## config.mk

```make
export PLATFORM = ihp-sg13g2
export DESIGN_NAME = dcache_meta_write_sink_flat
export DESIGN_NICKNAME = d
export VERILOG_FILES = /design/src/rtl/dcache_meta_pkg.sv /design/src/rtl/dcache_meta_write_sink_if.sv /design/src/rtl/dcache_meta_store.sv /design/src/rtl/dcache_meta_write_sink.sv /design/src/flat_wrapper.sv
export SDC_FILE = /design/constraint.sdc
export NUM_CORES = 1
export LEC_CHECK = 0
export ABC_AREA = 1
export BUFFER_PORTS_ARGS = -buffer_cell sg13g2_buf_1
export CAP_MARGIN = 30
export CORE_UTILIZATION = 56
export CTS_BUF_LIST = sg13g2_buf_16
export DETAILED_ROUTE_END_ITERATION = 8
export PLACE_DENSITY_LB_ADDON = 0.12
export SYNTH_ARGS = -nofsm -noshare
export SYNTH_HDL_FRONTEND = slang
export SYNTH_HIERARCHICAL = 1
export SYNTH_SLANG_ARGS = --single-unit
```

## constraint.sdc

```tcl
create_clock -name clock -period 1.6 [get_ports clock]
set_input_delay 0.24 -clock clock [delete_from_list [all_inputs] [get_ports clock]]
set_output_delay 0.24 -clock clock [all_outputs]
set_load 0.01 [all_outputs]
```

## src/rtl/dcache_meta_pkg.sv

```systemverilog
// dcache_meta_pkg: shared sizes, coherence encodings and entry layout for the metadata sink
package dcache_meta_pkg;
    localparam int N_SETS       = 64;
    localparam int IDX_W        = 6;
    localparam int TAG_W        = 20;
    localparam int STARVE_LIMIT = 4;
    typedef enum logic [1:0] {
        COH_NOTHING = 2'd0,
        COH_BRANCH  = 2'd1,
        COH_TRUNK   = 2'd2,
        COH_DIRTY   = 2'd3
    } coh_t;
    typedef enum logic {ST_INIT, ST_RUN} state_t;
    typedef struct packed {
        logic [1:0]       coh_state;
        logic [TAG_W-1:0] tag;
    } meta_entry_t;
endpackage

```

## src/rtl/dcache_meta_write_sink_if.sv

```systemverilog
// dcache_meta_write_sink_if: write request, read request/response and init status bundle
interface dcache_meta_write_sink_if;
    import dcache_meta_pkg::*;
    logic             io_req_ready;
    logic             io_req_valid;
    logic [IDX_W-1:0] io_req_bits_idx;
    logic             io_req_bits_way_en;
    logic [TAG_W-1:0] io_req_bits_tag;
    logic [1:0]       io_req_bits_data_coh_state;
    logic [TAG_W-1:0] io_req_bits_data_tag;
    logic             io_read_ready;
    logic             io_read_valid;
    logic [IDX_W-1:0] io_read_bits_idx;
    logic             io_resp_valid;
    logic [1:0]       io_resp_bits_coh_state;
    logic [TAG_W-1:0] io_resp_bits_tag;
    logic             io_init_done;
    modport master (
        input  io_req_ready, io_read_ready, io_resp_valid, io_resp_bits_coh_state,
               io_resp_bits_tag, io_init_done,
        output io_req_valid, io_req_bits_idx, io_req_bits_way_en, io_req_bits_tag,
               io_req_bits_data_coh_state, io_req_bits_data_tag, io_read_valid, io_read_bits_idx
    );
    modport slave (
        output io_req_ready, io_read_ready, io_resp_valid, io_resp_bits_coh_state,
               io_resp_bits_tag, io_init_done,
        input  io_req_valid, io_req_bits_idx, io_req_bits_way_en, io_req_bits_tag,
               io_req_bits_data_coh_state, io_req_bits_data_tag, io_read_valid, io_read_bits_idx
    );
endinterface

```

## src/rtl/dcache_meta_store.sv

```systemverilog
// dcache_meta_store: register-array metadata store, one write port, one registered read port
module dcache_meta_store
    import dcache_meta_pkg::*;
(
    input  logic             clock,
    input  logic             reset,
    input  logic             i_we,
    input  logic [IDX_W-1:0] i_waddr,
    input  meta_entry_t      i_wdata,
    input  logic             i_re,
    input  logic [IDX_W-1:0] i_raddr,
    output logic             o_rvalid,
    output meta_entry_t      o_rdata
);
    meta_entry_t r_mem [N_SETS];
    logic        r_rvalid;
    meta_entry_t r_rdata;
    // contents are cleared by the owner's init sweep, so the array itself has no reset
    always_ff @(posedge clock) begin
        if (i_we) r_mem[i_waddr] <= i_wdata;
    end
    always_ff @(posedge clock) begin
        if (reset) begin
            r_rvalid <= 1'b0;
            r_rdata  <= '0;
        end else begin
            r_rvalid <= i_re;
            if (i_re) r_rdata <= r_mem[i_raddr];
        end
    end
    assign o_rvalid = r_rvalid;
    assign o_rdata  = r_rdata;
endmodule

```

## src/rtl/dcache_meta_write_sink.sv

```systemverilog
// dcache_meta_write_sink: clears the metadata store after reset, then arbitrates
// reads (priority) against writes with a bounded write-starvation counter.
module dcache_meta_write_sink
    import dcache_meta_pkg::*;
(
    input  logic                      clock,
    input  logic                      reset,
    dcache_meta_write_sink_if.slave   bus
);
    localparam int SW = $clog2(STARVE_LIMIT + 1);
    localparam logic [SW-1:0] STARVE_MAX = SW'(STARVE_LIMIT);
    state_t           r_state, w_next;
    logic [IDX_W-1:0] r_init_cnt;
    logic [SW-1:0]    r_starve;
    logic             w_run, w_write_prio, w_req_fire, w_read_fire, w_we;
    logic [IDX_W-1:0] w_waddr;
    meta_entry_t      w_wdata, w_rdata;
    logic             w_rvalid;
    logic             w_unused_tag;
    always_ff @(posedge clock) begin
        if (reset) begin
            r_state    <= ST_INIT;
            r_init_cnt <= '0;
            r_starve   <= '0;
        end else begin
            r_state    <= w_next;
            r_init_cnt <= (r_state == ST_INIT) ? r_init_cnt + 1'b1 : r_init_cnt;
            r_starve   <= (bus.io_req_valid && !bus.io_req_ready) ?
                          (w_write_prio ? r_starve : r_starve + 1'b1) : '0;
        end
    end
    always_comb begin
        w_next = (r_state == ST_INIT && r_init_cnt == IDX_W'(N_SETS - 1)) ? ST_RUN : r_state;
    end
    always_comb begin
        w_run                      = (r_state == ST_RUN);
        w_write_prio               = (r_starve == STARVE_MAX);
        bus.io_read_ready          = w_run && (!w_write_prio || !bus.io_req_valid);
        bus.io_req_ready           = w_run && (w_write_prio || !bus.io_read_valid);
        bus.io_init_done           = w_run;
        w_req_fire                 = bus.io_req_valid && bus.io_req_ready;
        w_read_fire                = bus.io_read_valid && bus.io_read_ready;
        w_we                       = !w_run || (w_req_fire && bus.io_req_bits_way_en);
        w_waddr                    = w_run ? bus.io_req_bits_idx : r_init_cnt;
        w_wdata                    = w_run ? {bus.io_req_bits_data_coh_state, bus.io_req_bits_data_tag} : '0;
        bus.io_resp_valid          = w_rvalid;
        bus.io_resp_bits_coh_state = w_rdata.coh_state;
        bus.io_resp_bits_tag       = w_rdata.tag;
        w_unused_tag               = ^bus.io_req_bits_tag;
    end
    dcache_meta_store u_store (
        .clock    (clock),
        .reset    (reset),
        .i_we     (w_we),
        .i_waddr  (w_waddr),
        .i_wdata  (w_wdata),
        .i_re     (w_read_fire),
        .i_raddr  (bus.io_read_bits_idx),
        .o_rvalid (w_rvalid),
        .o_rdata  (w_rdata)
    );
endmodule

```

## src/flat_wrapper.sv

```systemverilog
// flat-port wrapper written by rule: the top's interface ports become plain ports
module dcache_meta_write_sink_flat import dcache_meta_pkg::*;
  (clock, reset, bus_io_req_ready, bus_io_read_ready, bus_io_resp_valid, bus_io_resp_bits_coh_state, bus_io_resp_bits_tag, bus_io_init_done, bus_io_req_valid, bus_io_req_bits_idx, bus_io_req_bits_way_en, bus_io_req_bits_tag, bus_io_req_bits_data_coh_state, bus_io_req_bits_data_tag, bus_io_read_valid, bus_io_read_bits_idx);
  dcache_meta_write_sink_if bus_i ();
  input  logic clock;
  input  logic reset;
  output wire logic [$bits(bus_i.io_req_ready)-1:0] bus_io_req_ready;
  output wire logic [$bits(bus_i.io_read_ready)-1:0] bus_io_read_ready;
  output wire logic [$bits(bus_i.io_resp_valid)-1:0] bus_io_resp_valid;
  output wire logic [$bits(bus_i.io_resp_bits_coh_state)-1:0] bus_io_resp_bits_coh_state;
  output wire logic [$bits(bus_i.io_resp_bits_tag)-1:0] bus_io_resp_bits_tag;
  output wire logic [$bits(bus_i.io_init_done)-1:0] bus_io_init_done;
  input wire logic [$bits(bus_i.io_req_valid)-1:0] bus_io_req_valid;
  input wire logic [$bits(bus_i.io_req_bits_idx)-1:0] bus_io_req_bits_idx;
  input wire logic [$bits(bus_i.io_req_bits_way_en)-1:0] bus_io_req_bits_way_en;
  input wire logic [$bits(bus_i.io_req_bits_tag)-1:0] bus_io_req_bits_tag;
  input wire logic [$bits(bus_i.io_req_bits_data_coh_state)-1:0] bus_io_req_bits_data_coh_state;
  input wire logic [$bits(bus_i.io_req_bits_data_tag)-1:0] bus_io_req_bits_data_tag;
  input wire logic [$bits(bus_i.io_read_valid)-1:0] bus_io_read_valid;
  input wire logic [$bits(bus_i.io_read_bits_idx)-1:0] bus_io_read_bits_idx;
  assign bus_io_req_ready = bus_i.io_req_ready;
  assign bus_io_read_ready = bus_i.io_read_ready;
  assign bus_io_resp_valid = bus_i.io_resp_valid;
  assign bus_io_resp_bits_coh_state = bus_i.io_resp_bits_coh_state;
  assign bus_io_resp_bits_tag = bus_i.io_resp_bits_tag;
  assign bus_io_init_done = bus_i.io_init_done;
  assign bus_i.io_req_valid = bus_io_req_valid;
  assign bus_i.io_req_bits_idx = bus_io_req_bits_idx;
  assign bus_i.io_req_bits_way_en = bus_io_req_bits_way_en;
  assign bus_i.io_req_bits_tag = bus_io_req_bits_tag;
  assign bus_i.io_req_bits_data_coh_state = bus_io_req_bits_data_coh_state;
  assign bus_i.io_req_bits_data_tag = bus_io_req_bits_data_tag;
  assign bus_i.io_read_valid = bus_io_read_valid;
  assign bus_i.io_read_bits_idx = bus_io_read_bits_idx;
  dcache_meta_write_sink u_core (.clock(clock), .reset(reset), .bus(bus_i));
endmodule
```

# Word level (Yosys, flattened, before mapping)
# Memory sizes are Yosys's and may differ from the RTL's. A register that Yosys moved wholly into a read port is not among the register bits.
# Cells that the tools add are included.
[word_totals]
ram_bits = 1408
out_inout_bits = 26
mem_count = 1
reg_bits = 11
[memory_table]
columns = ["name", "depth", "width", "read_ports", "rd_ports_with_merged_regs", "wr", "line_no", "source"]
rows = [
  ["u_core.u_store.r_mem", 64, 22, 1, 1, 1, "dcache_meta_store.sv:15", "meta_entry_t r_mem [N_SETS];"],
]
[op_classes]
mux = 4
n_reduce_logical = 16
addsub = 2
eq_ne = 2
bitwise = 2
[ops]
columns = ["cell", "count"]
rows = [
  ["2-to-1 mux 22 bit", 1],
  ["logical AND 1 bit", 7],
  ["adder 6 x 1 -> 6 bit (second input constant)", 1],
  ["equality test 6 bit (second input constant)", 1],
  ["2-to-1 mux 6 bit", 1],
  ["logical NOT 1 bit", 5],
  ["adder 3 x 1 -> 3 bit (second input constant)", 1],
  ["equality test 3 bit (second input constant)", 1],
  ["logical OR 1 bit", 3],
  ["2-to-1 mux 1 bit", 2],
  ["NOT 1 bit", 2],
  ["OR reduction 2 bit", 1],
]

# Longest topological paths before layout
# Gate-level depths: netlist of run 1.
[logic_depth]
word_depth = 8
depth_mapped = 15
ltp_nobuf = 11

# Cells and area by module
# Netlist of run 1, hierarchy kept.
[modules_own_cells]
columns = ["mod", "cells_each", "n_inst", "area_per_inst_um2"]
rows = [
  ["dcache_meta_store", 8272, 1, 132799.6],
  ["dcache_meta_write_sink", 122, 1, 1408.0],
]

# Worst setup path after synthesis of run 1
# OpenSTA, ideal clock, no wires.
[synth_timing]
path_kind = "flip-flop to flip-flop"
from = "register u_core.r_state, in the netlist u_core/bus.io_init_done"
to = "memory u_core/u_store/r_mem[57][9] (netlist name)"
period_less_slack_ns = 1.373
path_slack_ns = 0.227
setup_ns = 0.126
t_required_ns = 1.474
path_buffers = 6
arrival_time_ns = 1.247
stages_incl_launch_ff = 14
path_cell_list = "dfrbpq_1 > buf_16 > buf_4 > nand2_1 > o21ai_1 > buf_2 > inv_1 > nor3_1 > buf_4 > nand2_1 > buf_4 > buf_4 > nand2_1 > o21ai_1"
[synth_between]
word_cells_on_any_way = 9
classes_between = "4 x mux; 5 x reduce/logical"
[synth_rtl]
columns = ["element", "line_no", "source"]
rows = [
  ["start: declaration", "dcache_meta_write_sink.sv:12", "state_t r_state, w_next;"],
  ["start signal: assignment", "dcache_meta_write_sink.sv:26", "r_state <= w_next;"],
  ["2-to-1 mux 6 bit", "dcache_meta_write_sink.sv:44", "w_waddr = w_run ? bus.io_req_bits_idx : r_init_cnt;"],
  ["named net u_core.w_waddr[5]", "dcache_meta_write_sink.sv:16", "logic [IDX_W-1:0] w_waddr;"],
  ["end: declaration", "dcache_meta_store.sv:15", ""],
]
# The timed path passes the listed nets, and every way through them passes these cells.

# Worst setup path after layout of run 1
[layout_timing]
from = "register u_core.r_starve[0]"
to = "memory u_core/u_store/r_mem[46][2] (netlist name)"
[layout_between]
elab_chain_cells = 8
[layout_rtl]
columns = ["element", "line_no", "source"]
rows = [
  ["start: declaration", "dcache_meta_write_sink.sv:14", "logic [SW-1:0] r_starve;"],
  ["start signal: assignment", "dcache_meta_write_sink.sv:28", "r_starve <= (bus.io_req_valid && !bus.io_req_ready) ?"],
  ["equality test 3 bit", "dcache_meta_write_sink.sv:37", "w_write_prio = (r_starve == STARVE_MAX);"],
  ["logical OR 1 bit", "dcache_meta_write_sink.sv:39", "bus.io_req_ready = w_run && (w_write_prio || !bus.io_read_valid);"],
  ["logical AND 1 bit", "dcache_meta_write_sink.sv:39", ""],
  ["logical AND 1 bit", "dcache_meta_write_sink.sv:41", "w_req_fire = bus.io_req_valid && bus.io_req_ready;"],
  ["logical AND 1 bit", "dcache_meta_write_sink.sv:43", "w_we = !w_run || (w_req_fire && bus.io_req_bits_way_en);"],
  ["logical OR 1 bit", "dcache_meta_write_sink.sv:43", ""],
  ["named net u_core.w_we", "dcache_meta_write_sink.sv:15", "logic w_run, w_write_prio, w_req_fire, w_read_fire, w_we;"],
  ["2-to-1 mux 1 bit", "dcache_meta_store.sv:20", "if (i_we) r_mem[i_waddr] <= i_wdata;"],
  ["2-to-1 mux 1 bit (not written as such)", "dcache_meta_store.sv:20", ""],
]
# The timed path passes the listed nets, and every way through them passes these cells.

==> results of run 1 <==
==> cell usage after synthesis, drive strengths merged <==
library cell and n:
dfrbpq 1441, nor2b 29, nand2 2317, mux2 1
nand3 888, o21ai 1592, nor2 211, nand2b 395
xor2 1, and2 5, tiehi 2, a21o 1
nor3 51, buf 824, a21oi 268, nand3b 48
inv 320
==> cells by family after synthesis <==
| kind of cell | Yosys count |
|---|---|
| flip-flops | 1441 |
| other | 2 |
| AND/OR/NAND/NOR | 3944 |
| XOR/XNOR | 1 |
| buffers and inverters | 1144 |
| AO/OA/AOI/OAI | 1861 |
| multiplexers | 1 |
==> per-stage QoR <==
stage | cells | area (sq um) | hold slack [ns] | total power, mW | setup WS (ns)
final | 11100 | 172000 | 0.158 | 86.7 | -0.0896
after floorplan | 9833 | 145000 | 0.265 | 51.9 | 0.227
after global routing | 11100 | 172000 | 0.0492 | 88.3 | -0.201
after detailed placement | 10800 | 154000 | 0.278 | 53.3 | -0.604
after CTS | 11100 | 168000 | 0.0233 | 86.3 | -0.0867
after global placement | 10800 | 154000 | 0.273 | 53.3 | -0.484
==> where the power goes <==
group / internal, mW / switching (mW)
Sequential: 49.0 / 0.0414
Combinational: 1.78 / 2.57
Clock: 22.0 / 11.3
==> what timing repair did <==
item,4_1_cts,5_1_grt
hold endpoints to repair,3,0
pin swaps,24,59
setup buffers,45,66
gates resized for setup,249,378
hold buffers,1,0
setup endpoints to repair,1295,1386
==> layout make-up <==
class	count	area (sq um)
Fill cell	10600	66200
Timing Repair Buffer	1860	29400
Sequential cell	1441	70600
Multi-Input combinational cell	5807	49100
Clock inverter	1	5.44
Clock buffer	242	11000
Inverter	320	1830
Tie cell	1441	10500
==> routing by layer <==
metal   wire length, um  GRT usage (%)  vias up
Metal1                -              -    32700
Metal2           164000           35.7    30600
Metal3           144000           24.1     2669
Metal5              332         0.0296        -
Metal4            23400          0.961       29
==> worst max-delay path: stages, from the launching register on <==
cell      delay, ns
dfrbpq_2       0.18
nor2_2         0.07
nand2_2        0.06
nand2_2        0.04
nand3_1        0.12
nand2_2        0.07
nand2b_1       0.10
buf_8          0.10
nor3_2         0.10
buf_8          0.14
buf_8          0.09
buf_16         0.07
nand2_2        0.09
buf_8          0.13
buf_4          0.09
o21ai_1        0.10
==> worst max path at each step <==
stage	startpoint	endpoint	slack [ns]	cells past startpoint
floorplan	u_core/bus.io_init_done$_SDFFE_PP0P_	u_core/u_store/r_mem[57][9]$_DFFE_PP_	0.23	13
global placement	bus_io_read_bits_idx[3]	u_core/u_store/o_rdata[17]$_SDFFE_PP0P_	-0.48	12
detailed placement	bus_io_read_bits_idx[1]	u_core/u_store/o_rdata[15]$_SDFFE_PP0P_	-0.60	14
CTS	u_core/r_starve[1]$_SDFFE_PP0N_	u_core/u_store/r_mem[6][14]$_DFFE_PP_	-0.09	15
global route	u_core/r_starve[0]$_SDFFE_PP0N_	u_core/u_store/r_mem[14][11]$_DFFE_PP_	-0.20	14
finish	u_core/r_starve[0]$_SDFFE_PP0N_	u_core/u_store/r_mem[46][2]$_DFFE_PP_	-0.09	15
==> flip-flops by register name, indices dropped and copies added, names as in the netlist <==
register,flops
u_core/u_store/r_mem,1408
u_core/u_store/o_rvalid,1
u_core/bus.io_init_done,1
u_core/r_init_cnt,6
u_core/r_starve,3
u_core/u_store/o_rdata,22
==> results.toml, run 1 <==
[timing]
tns_ns = -3.88
slew_violations = 0
setup_slack_ns = -0.0896
timing.fmax_mhz = 592
worstMarginPinSlew_ns = 0.422
relSlewSlack_pct = 83.2
period_minus_slack_ns = 1.69
fin_skew_ns = 0.0206
finalSetupViolations = 189
post-route-period-util_pct = 106
fanout_violations = 1
rsz0062_at_grt = "true"
hold_violations = 0

[synth]
yosysTopAreaCellShare_pct = 52.6
yosysWarnings = 5
syn_area_per_cell_sq_um = 16.0
postSynthCellCount = 8394
yosysSeqAreaShare_pct = 52.6
synth_comb_area_leader = "simple AND/OR/NAND/NOR gates"
synth-xor-area-share_pct = 0.0108
synth_simple_gate_area_share_pct = 23.5
synth.area.top_cells = "dfrbpq_1 53%, nand2_1 13%, o21ai_1 11%"
synth_area_sq_um = 134000
synth_cell_types = 28
synth_mux_area_share_pct = 0.0135
synth_compound_area_share_pct = 12.6
synth_top_area_cell = "dfrbpq_1"
yosys_register_bits = 1441

[placed_design]
dp_hpwl_um = 250000
numPortBuffers = 64
routabilityCongestion = 0.511

[clocking]
cts.sinks = 1441
cts-root-buf = "buf_16"
clk_latency_ns = 0.45
path_clk_slew_ns = 0.02
htreeDepth = 5
cts_buffer_depth = 4
cts_tree = "built"
cts_buffers = 230

[setup_path]
worstRegToRegCells = 15
r2r-start = "u_core/r_starve[0]$_SDFFE_PP0N_"
critPathRequiredTime_ns = 1.92
critPathCaptureType = "register"
r2r_end = "u_core/u_store/r_mem[46][2]$_DFFE_PP_"
startpoint_type = "register"
path_max_fanout = 6
critPathArrivalTime_ns = 2.01
critical_path_class = "register to register"
ff2ff_setup_slack_ns = -0.09

[pwr]
leakage_nw = 5460
powerDensity_nw_per_um2 = 503
peakVddDrop_uv = 24100

[die]
start_util_pct = 56.3
core-area_sq_um = 239000
tap_cells = 0
io_pins = 85
die_w_um = 525
rows = 129
die_h_um = 525
die_area_sq_um = 275000

[routing]
vias = 66000
drtIter0Drc = 4601
drt-pass1-iter-count = 6
drcViolationCount = 0
ant_nets = 0
wl_um = 332000
detail_route.wl_per_cell_um = 29.8
via_per_inst = 5.94

[run]
drv_cap = 0

[final_layout]
syn2layout_area_growth_pct = 28.4
final_nets = 11200
drive_gt1_share_pct = 14.6
final_util_pct = 72.3
final_common_cell = "nand2_1"
antenna_cells = 0
final_cell_mix = "2190 x nand2_1, 1592 x o21ai_1, 1441 x tiehi, 1438 x dfrbpq_1, 888 x nand3_1"

[global_route]
antenna_found_initial = 6
grt_max_degree = 17
grtUsageTotal_pct = 14.9
grt_pass1_wl_um = 478000
grt_pass1_vias = 63200
overflow = 0

[hold_path]
hold_depth = 5
min_path_type = "input pin to register"
holdPathEnd = "u_core/u_store/r_mem[53][3]$_DFFE_PP_"
hold_path.startpoint = "bus_io_req_bits_data_tag[3]"

[status]
status = "finished with violations"
violations = "max-fanout violations, negative setup slack"
Power figures use the tool's default switching activity.
==> inputs of run 2 (changes only) <==
Settings changed: BUFFER_PORTS_ARGS -buffer_cell sg13g2_buf_1 to not set, DONT_BUFFER_PORTS set to 1.
==> run 2 against run 1 <==
Compared with the run above:
- cell count down 2.3%
- global-route usage is essentially flat
- cell area fell by 0.80%
- sequential cell count did not move
- power fell by 0.51%
- the run still ends with max-fanout violations, negative setup slack unresolved
- via count decreased by 0.96%
- hold slack worse by 0.13 ns
- sequential share of layout area rose by 0.33 points
- clock skew fell by 0.0017 ns
- critical path depth grew 2
- largest power group unchanged
==> results.toml, run 2 (synthesis results as in run 1) <==
[status]
status = "finished with violations"
violations = "max-fanout violations, negative setup slack"

[setup_path]
slowest_delay_ns = 0.23
critPathRequiredTime_ns = 1.93
crit_buf_inv = 11
crit_family = "buffers and inverters"
crit_top_cell = "buf_8"
crit_chain = "buf_2 -> buf_8 -> a21o_1 -> buf_1 -> nand2_2 -> buf_8 -> buf_8 -> nor3_2 -> buf_8 -> buf_1 -> buf_8 -> nand2_2 -> buf_8 -> buf_1 -> buf_4 -> nand2_1 -> o21ai_1"
startpoint_type = "register"
critical_path_class = "register to register"
critPathCaptureType = "register"
crit_path_top_delay_cell = "dfrbpq_2"
critPathArrivalTime_ns = 2.11
path_max_fanout = 7

[clocking]
cts-root-buf = "buf_16"
cts_buffer_depth = 4
cts_buffers = 230
clk_latency_ns = 0.45
htreeDepth = 5
path_clk_slew_ns = 0.03
cts.sinks = 1441
cts_tree = "built"

[timing]
relSlewSlack_pct = 69.0
hold_violations = 0
fin_skew_ns = 0.0189
fanout_violations = 2
setup_slack_ns = -0.188
hold_ws_ns = 0.0258
worstMarginPinSlew_ns = 0.776
finalSetupViolations = 1239
slew_violations = 0
period_minus_slack_ns = 1.79
timing.fmax_mhz = 559
rsz0062_at_grt = "true"
post-route-period-util_pct = 112

[die]
tap_cells = 0
die_w_um = 525
die_h_um = 525
die_area_sq_um = 275000
core-area_sq_um = 239000
io_pins = 85
rows = 129
start_util_pct = 56.3

[global_route]
grt_pass1_wl_um = 480000
grt_pass1_vias = 63000
grtUsageTotal_pct = 14.9
grt_max_degree = 322
overflow = 0
antenna_found_initial = 3

[run]
drv_cap = 0

[placed_design]
routabilityCongestion = 0.482
dp_hpwl_um = 232000
numPortBuffers = 0
post-place-cells = 10400

[final_layout]
final_common_cell = "nand2_1"
largest_reg_flops = 1408
antenna_cells = 0
fill_cells = 10600
largest_register = "u_core/u_store/r_mem"
syn2layout_area_growth_pct = 27.4
fin_cells = 10900
final_cell_mix = "2131 x nand2_1, 1592 x o21ai_1, 1441 x tiehi, 1440 x dfrbpq_1, 888 x nand3_1"
final_nets = 10900
drive_gt1_share_pct = 15.1

[routing]
detail_route.wl_per_cell_um = 30.4
wl_um = 329000
ant_nets = 0
vias = 65400
via_per_inst = 6.02
drcViolationCount = 0
drtIter0Drc = 4788
drt-pass1-iter-count = 7

[pwr]
leakage_nw = 5540
powerDensity_nw_per_um2 = 504
peakVddDrop_uv = 13800

[hold_path]
min_path_type = "input pin to register"
==> run 2: cell types whose count changed in the layout (fill, tap and decap cells not counted), moves of 9 or more <==
cell     previous run  this run
buf_16            405       428
nand2_1          2190      2131
a21oi_2             4        22
nand2_2           127       186
nor2_1            197       188
buf_2             253       227
buf_8             414       378
a21oi_1           264       246
nor2_2             14        23
buf_1             688       495
buf_4             341       305
==> run 2: power breakdown <==
group | total (mW) | switching, mW | internal [mW]
combinational | 3.83 | 2.26 | 1.56
sequential | 49.0 | 0.0411 | 49.0
clock | 33.4 | 11.4 | 22.0
total | 86.2 | 13.7 | 72.5
==> run 2: worst paths after layout <==
path                                           from                                endpoint  slack (ns)  depth (start not counted)
min                         bus_io_read_bits_idx[5]  u_core/u_store/o_rdata[1]$_SDFFE_PP0P_        0.03                          3
min reg2reg  u_core/u_store/r_mem[45][14]$_DFFE_PP_  u_core/u_store/r_mem[45][14]$_DFFE_PP_        0.28                          2
max            u_core/bus.io_init_done$_SDFFE_PP0P_   u_core/u_store/r_mem[53][3]$_DFFE_PP_       -0.19                         17
max reg2reg    u_core/bus.io_init_done$_SDFFE_PP0P_   u_core/u_store/r_mem[53][3]$_DFFE_PP_       -0.19                         17
==> run 2: cell type report <==
type	count	area [sq um]	area share, %
inverter	320	1870	1.10
tie	1441	10500	6.12
sequential	1441	70600	41.3
multi-input combinational	5807	49500	28.9
clock inverter	1	5.44	0.00318
timing repair buffer	1599	27600	16.1
clock buffer	242	11000	6.42
==> run 2: layer usage <==
| layer | track usage (%) | vias to the layer above | wire length (um) |
|---|---|---|---|
| Metal4 | 1.01 | 31 | 22200 |
| Metal2 | 35.9 | 30600 | 164000 |
| Metal5 | 0 | - | 207 |
| Metal3 | 24.0 | 2612 | 143000 |
| Metal1 | - | 32100 | - |
==> run 2: repair_timing <==
item	CTS	global route
cloned	0	0
hold buffers	7	1
endpoints found under the hold margin	28	16
setup buffers	157	46
resized for setup	687	344
pin swaps	151	113
setup endpoints to repair	1422	1430
==> run 2: worst register-to-register path, stage delays in order (launching register included) <==
cell,delay (ns)
dfrbpq_2,0.23
buf_2,0.11
buf_8,0.08
a21o_1,0.13
buf_1,0.09
nand2_2,0.05
buf_8,0.09
buf_8,0.07
nor3_2,0.11
buf_8,0.13
buf_1,0.10
buf_8,0.08
nand2_2,0.06
buf_8,0.10
buf_1,0.07
buf_4,0.07
nand2_1,0.04
o21ai_1,0.05
==> run 2: through the flow <==
stage	utilization (%)	setup TNS, ns	power (mW)	setup WS (ns)	cell area (sq um)
floorplan	-	0	51.9	0.227	145000
CTS	70.6	-57.93	85.9	-0.286	168000
global placement	62.8	-106.46	52.6	-1.27	150000
finish	71.7	-81.37	86.2	-0.188	171000
detailed placement	62.8	-160.98	52.6	-1.31	150000
global route	71.7	-293.15	87.9	-0.871	171000
==> inputs of run 3 (changes only) <==
Settings changed: CORE_ASPECT_RATIO set to 1.5, SYNTH_HIERARCHICAL 1 to not set.
==> run 3 against run 2 <==
Compared with the run above:
- the flow finishes with violations (max-fanout violations)
- first-iteration DRC count fell by 3.0%
- die area increased by 2.8%
- synthesized cell count down 0.73%
- largest power group unchanged
- sequential share of layout area rose by 1.0 points
- sequential cell count stayed put
==> results.toml, run 3 <==
[status]
status = "finished with violations"
violations = "max-fanout violations"

[synth]
synth.most_common_cell = "nand2_1"
synth_cell_types = 27
yosysWarnings = 1
yosysTopAreaCellShare_pct = 51.2
postSynthCellCount = 8333
synth_area_sq_um = 138000
synth_top_area_cell = "dfrbpq_1"
yosys_register_bits = 1441
yosysSeqAreaShare_pct = 51.2
synth.area.top_cells = "dfrbpq_1 51%, nand2_1 11%, o21ai_1 11%"
yosys-top-cells-count = "2153 x nand2_1, 1612 x o21ai_1, 1441 x dfrbpq_1"
syn_area_per_cell_sq_um = 16.5
synth_flop_cell = "dfrbpq_1"

[placed_design]
numPortBuffers = 0
dp_worst_setup_slack_ns = -1.49
placed_cell_area_sq_um = 151000
dp_hpwl_um = 228000
routabilityCongestion = 0.476

[timing]
period_minus_slack_ns = 1.56
fin_skew_ns = 0.00992
finalSetupViolations = 0
rsz0062_at_grt = "true"
timing.fmax_mhz = 639
worstMarginPinSlew_ns = 0.864
post-route-period-util_pct = 97.8
setup_slack_ns = 0.0353
hold_violations = 0
fanout_violations = 7
hold_ws_ns = 0.0144
slew_violations = 0
relSlewSlack_pct = 65.6

[setup_path]
critPathRequiredTime_ns = 1.92
crit_buf_inv = 1
path_depth = 11
startpoint_type = "input pin"
critical_path_class = "input pin to register"
slowest_delay_ns = 0.49
r2r-start = "u_core.bus.io_init_done$_SDFFE_PP0P_"
path_max_fanout = 263
crit_path_top_delay_cell = "buf_8"
crit_family = "simple AND/OR/NAND/NOR gates"
critPathCaptureType = "register"
crit_chain = "buf_8 -> a21oi_1 -> o21ai_1 -> nand3_1 -> nand3_1 -> nand2_2 -> nand2_2 -> nand3_1 -> nand2_1 -> nor2_1 -> nor2_1"
r2r_end = "u_core.u_store.r_mem[31][4]$_DFFE_PP_"
worstRegToRegCells = 16
critPathArrivalTime_ns = 1.88
crit_top_cell = "nand3_1"
ff2ff_setup_slack_ns = 0.04

[routing]
detail_route.wl_per_cell_um = 30.5
vias = 64000
drtIter0Drc = 4642
ant_nets = 0
drcViolationCount = 0
via_per_inst = 6.02
wl_um = 324000
drt-pass1-iter-count = 5

[pwr]
seqPwrFrac_pct = 57.1
intPower_mw = 72.5
powerDensity_nw_per_um2 = 515
clkPwrFrac_pct = 38.7
switching_share_pct = 15.7
peakVddDrop_uv = 26500
leakage_nw = 6010
switching_power_mw = 13.5
comb_power_share_pct = 4.2

[global_route]
grt_pass1_vias = 60400
overflow = 0
grt_pass1_wl_um = 465000
antenna_found_initial = 5
grtUsageTotal_pct = 14.2
grt_max_degree = 969

[final_layout]
final_common_cell = "nand2_1"
final_cell_mix = "2102 x nand2_1, 1612 x o21ai_1, 1441 x tiehi, 1439 x dfrbpq_1, 859 x nand3_1"
largest_reg_flops = 1408
syn2layout_area_growth_pct = 21.0
final_cell_area_sq_um = 167000
drive_gt1_share_pct = 13.9
largest_register = "u_core.u_store.r_mem"
final_util_pct = 68.2
antenna_cells = 0
final_nets = 10700

[hold_path]
hold_path.startpoint = "bus_io_read_bits_idx[5]"
min_path_type = "input pin to register"
hold_depth = 3
holdPathEnd = "u_core.u_store.o_rdata[4]$_SDFFE_PP0P_"

[die]
tap_cells = 0
core-area_sq_um = 245000
die_w_um = 440
die_h_um = 643
io_pins = 85
die_area_sq_um = 283000
rows = 160
start_util_pct = 56.3

[clocking]
cts.hold.buffers_added = 9
path_clk_slew_ns = 0.03
cts_buffers = 230
clk_latency_ns = 0.44
cts_tree = "built"
htreeDepth = 5
cts_buffer_depth = 4
cts.sinks = 1441
cts-root-buf = "buf_16"

[run]
drv_cap = 0
## run 3: cell families after synthesis
| family | synth area share [%] |
|---|---|
| and+or+nand+nor | 23.3 |
| AOI/OAI and AO/OA | 12.2 |
| DFF | 51.2 |
| buffers and inverters | 13.3 |
| xor gates and xnor gates | 0.0105 |
| other | 0.00526 |
## run 3: worst reg2reg max path, stage delays in order (launching register included)
cell and delay (ns):
dfrbpq_2 0.22, buf_8 0.10, inv_8 0.03, nand2_2 0.05, inv_4 0.03, a21oi_2 0.12, buf_2 0.13, nor2_2 0.04
and2_2 0.10, buf_16 0.09, buf_16 0.08, nand2_2 0.05, buf_8 0.11, buf_16 0.09, buf_1 0.07, nand2_1 0.05
o21ai_1 0.05
## run 3: timing repair
action	CTS	global route
setup buffers	28	81
cloned	0	4
hold endpoints to repair	24	2
endpoints found under the setup margin	567	593
pin swaps	87	137
resized for setup	109	354
## run 3: final cells by class
cell class                 instances  area, sq um
sequential                      1441        70600
clock buffer                     242        11000
timing repair buffer            1422        23900
multi-input combinational       5796        49300
inverter                         277         1620
tie                             1441        10500
fill                           11800        77800
clock inverter                     1         5.44
## run 3: routing by layer
layer   vias to the layer above  routed length, um  global-route usage (%)
Metal1                    31700                  -                       -
Metal2                    29900             173000                    37.1
Metal3                     2353             128000                    20.2
Metal4                       36              23100                    1.11
Metal5                        -                165                       0
## run 3: per-stage QoR
step	setup TNS, ns	total power, mW	cells
2_1_floorplan	0	51.9	9773
3_3_place_gp	-27.58	52.6	10300
3_5_place_dp	-36.50	52.6	10300
4_1_cts	-7.62	85.6	10500
5_1_grt	-20.83	87.7	10600
6_report	0	86.0	10600
## run 3: how the worst max path moves through the flow
stage                                              start                                       to  slack, ns
global route                     bus_io_read_bits_idx[0]  u_core.u_store.o_rdata[18]$_SDFFE_PP0P_      -0.48
finish                           bus_io_read_bits_idx[2]  u_core.u_store.o_rdata[17]$_SDFFE_PP0P_       0.04
detailed placement               bus_io_read_bits_idx[2]  u_core.u_store.o_rdata[15]$_SDFFE_PP0P_      -1.49
CTS                              bus_io_read_bits_idx[2]  u_core.u_store.o_rdata[18]$_SDFFE_PP0P_      -0.39
global placement                 bus_io_read_bits_idx[2]  u_core.u_store.o_rdata[15]$_SDFFE_PP0P_      -1.30
floorplan           u_core.bus.io_init_done$_SDFFE_PP0P_   u_core.u_store.r_mem[29][21]$_DFFE_PP_       0.32
## run 3: power by group through the flow
stage,Sequential (mW),Combinational [mW],Clock (mW)
global placement,49.5,3.06,0
detailed placement,49.5,3.10,0
global route,49.1,4.01,34.6
CTS,49.1,3.21,33.3
floorplan,49.5,2.43,0
finish,49.1,3.61,33.3
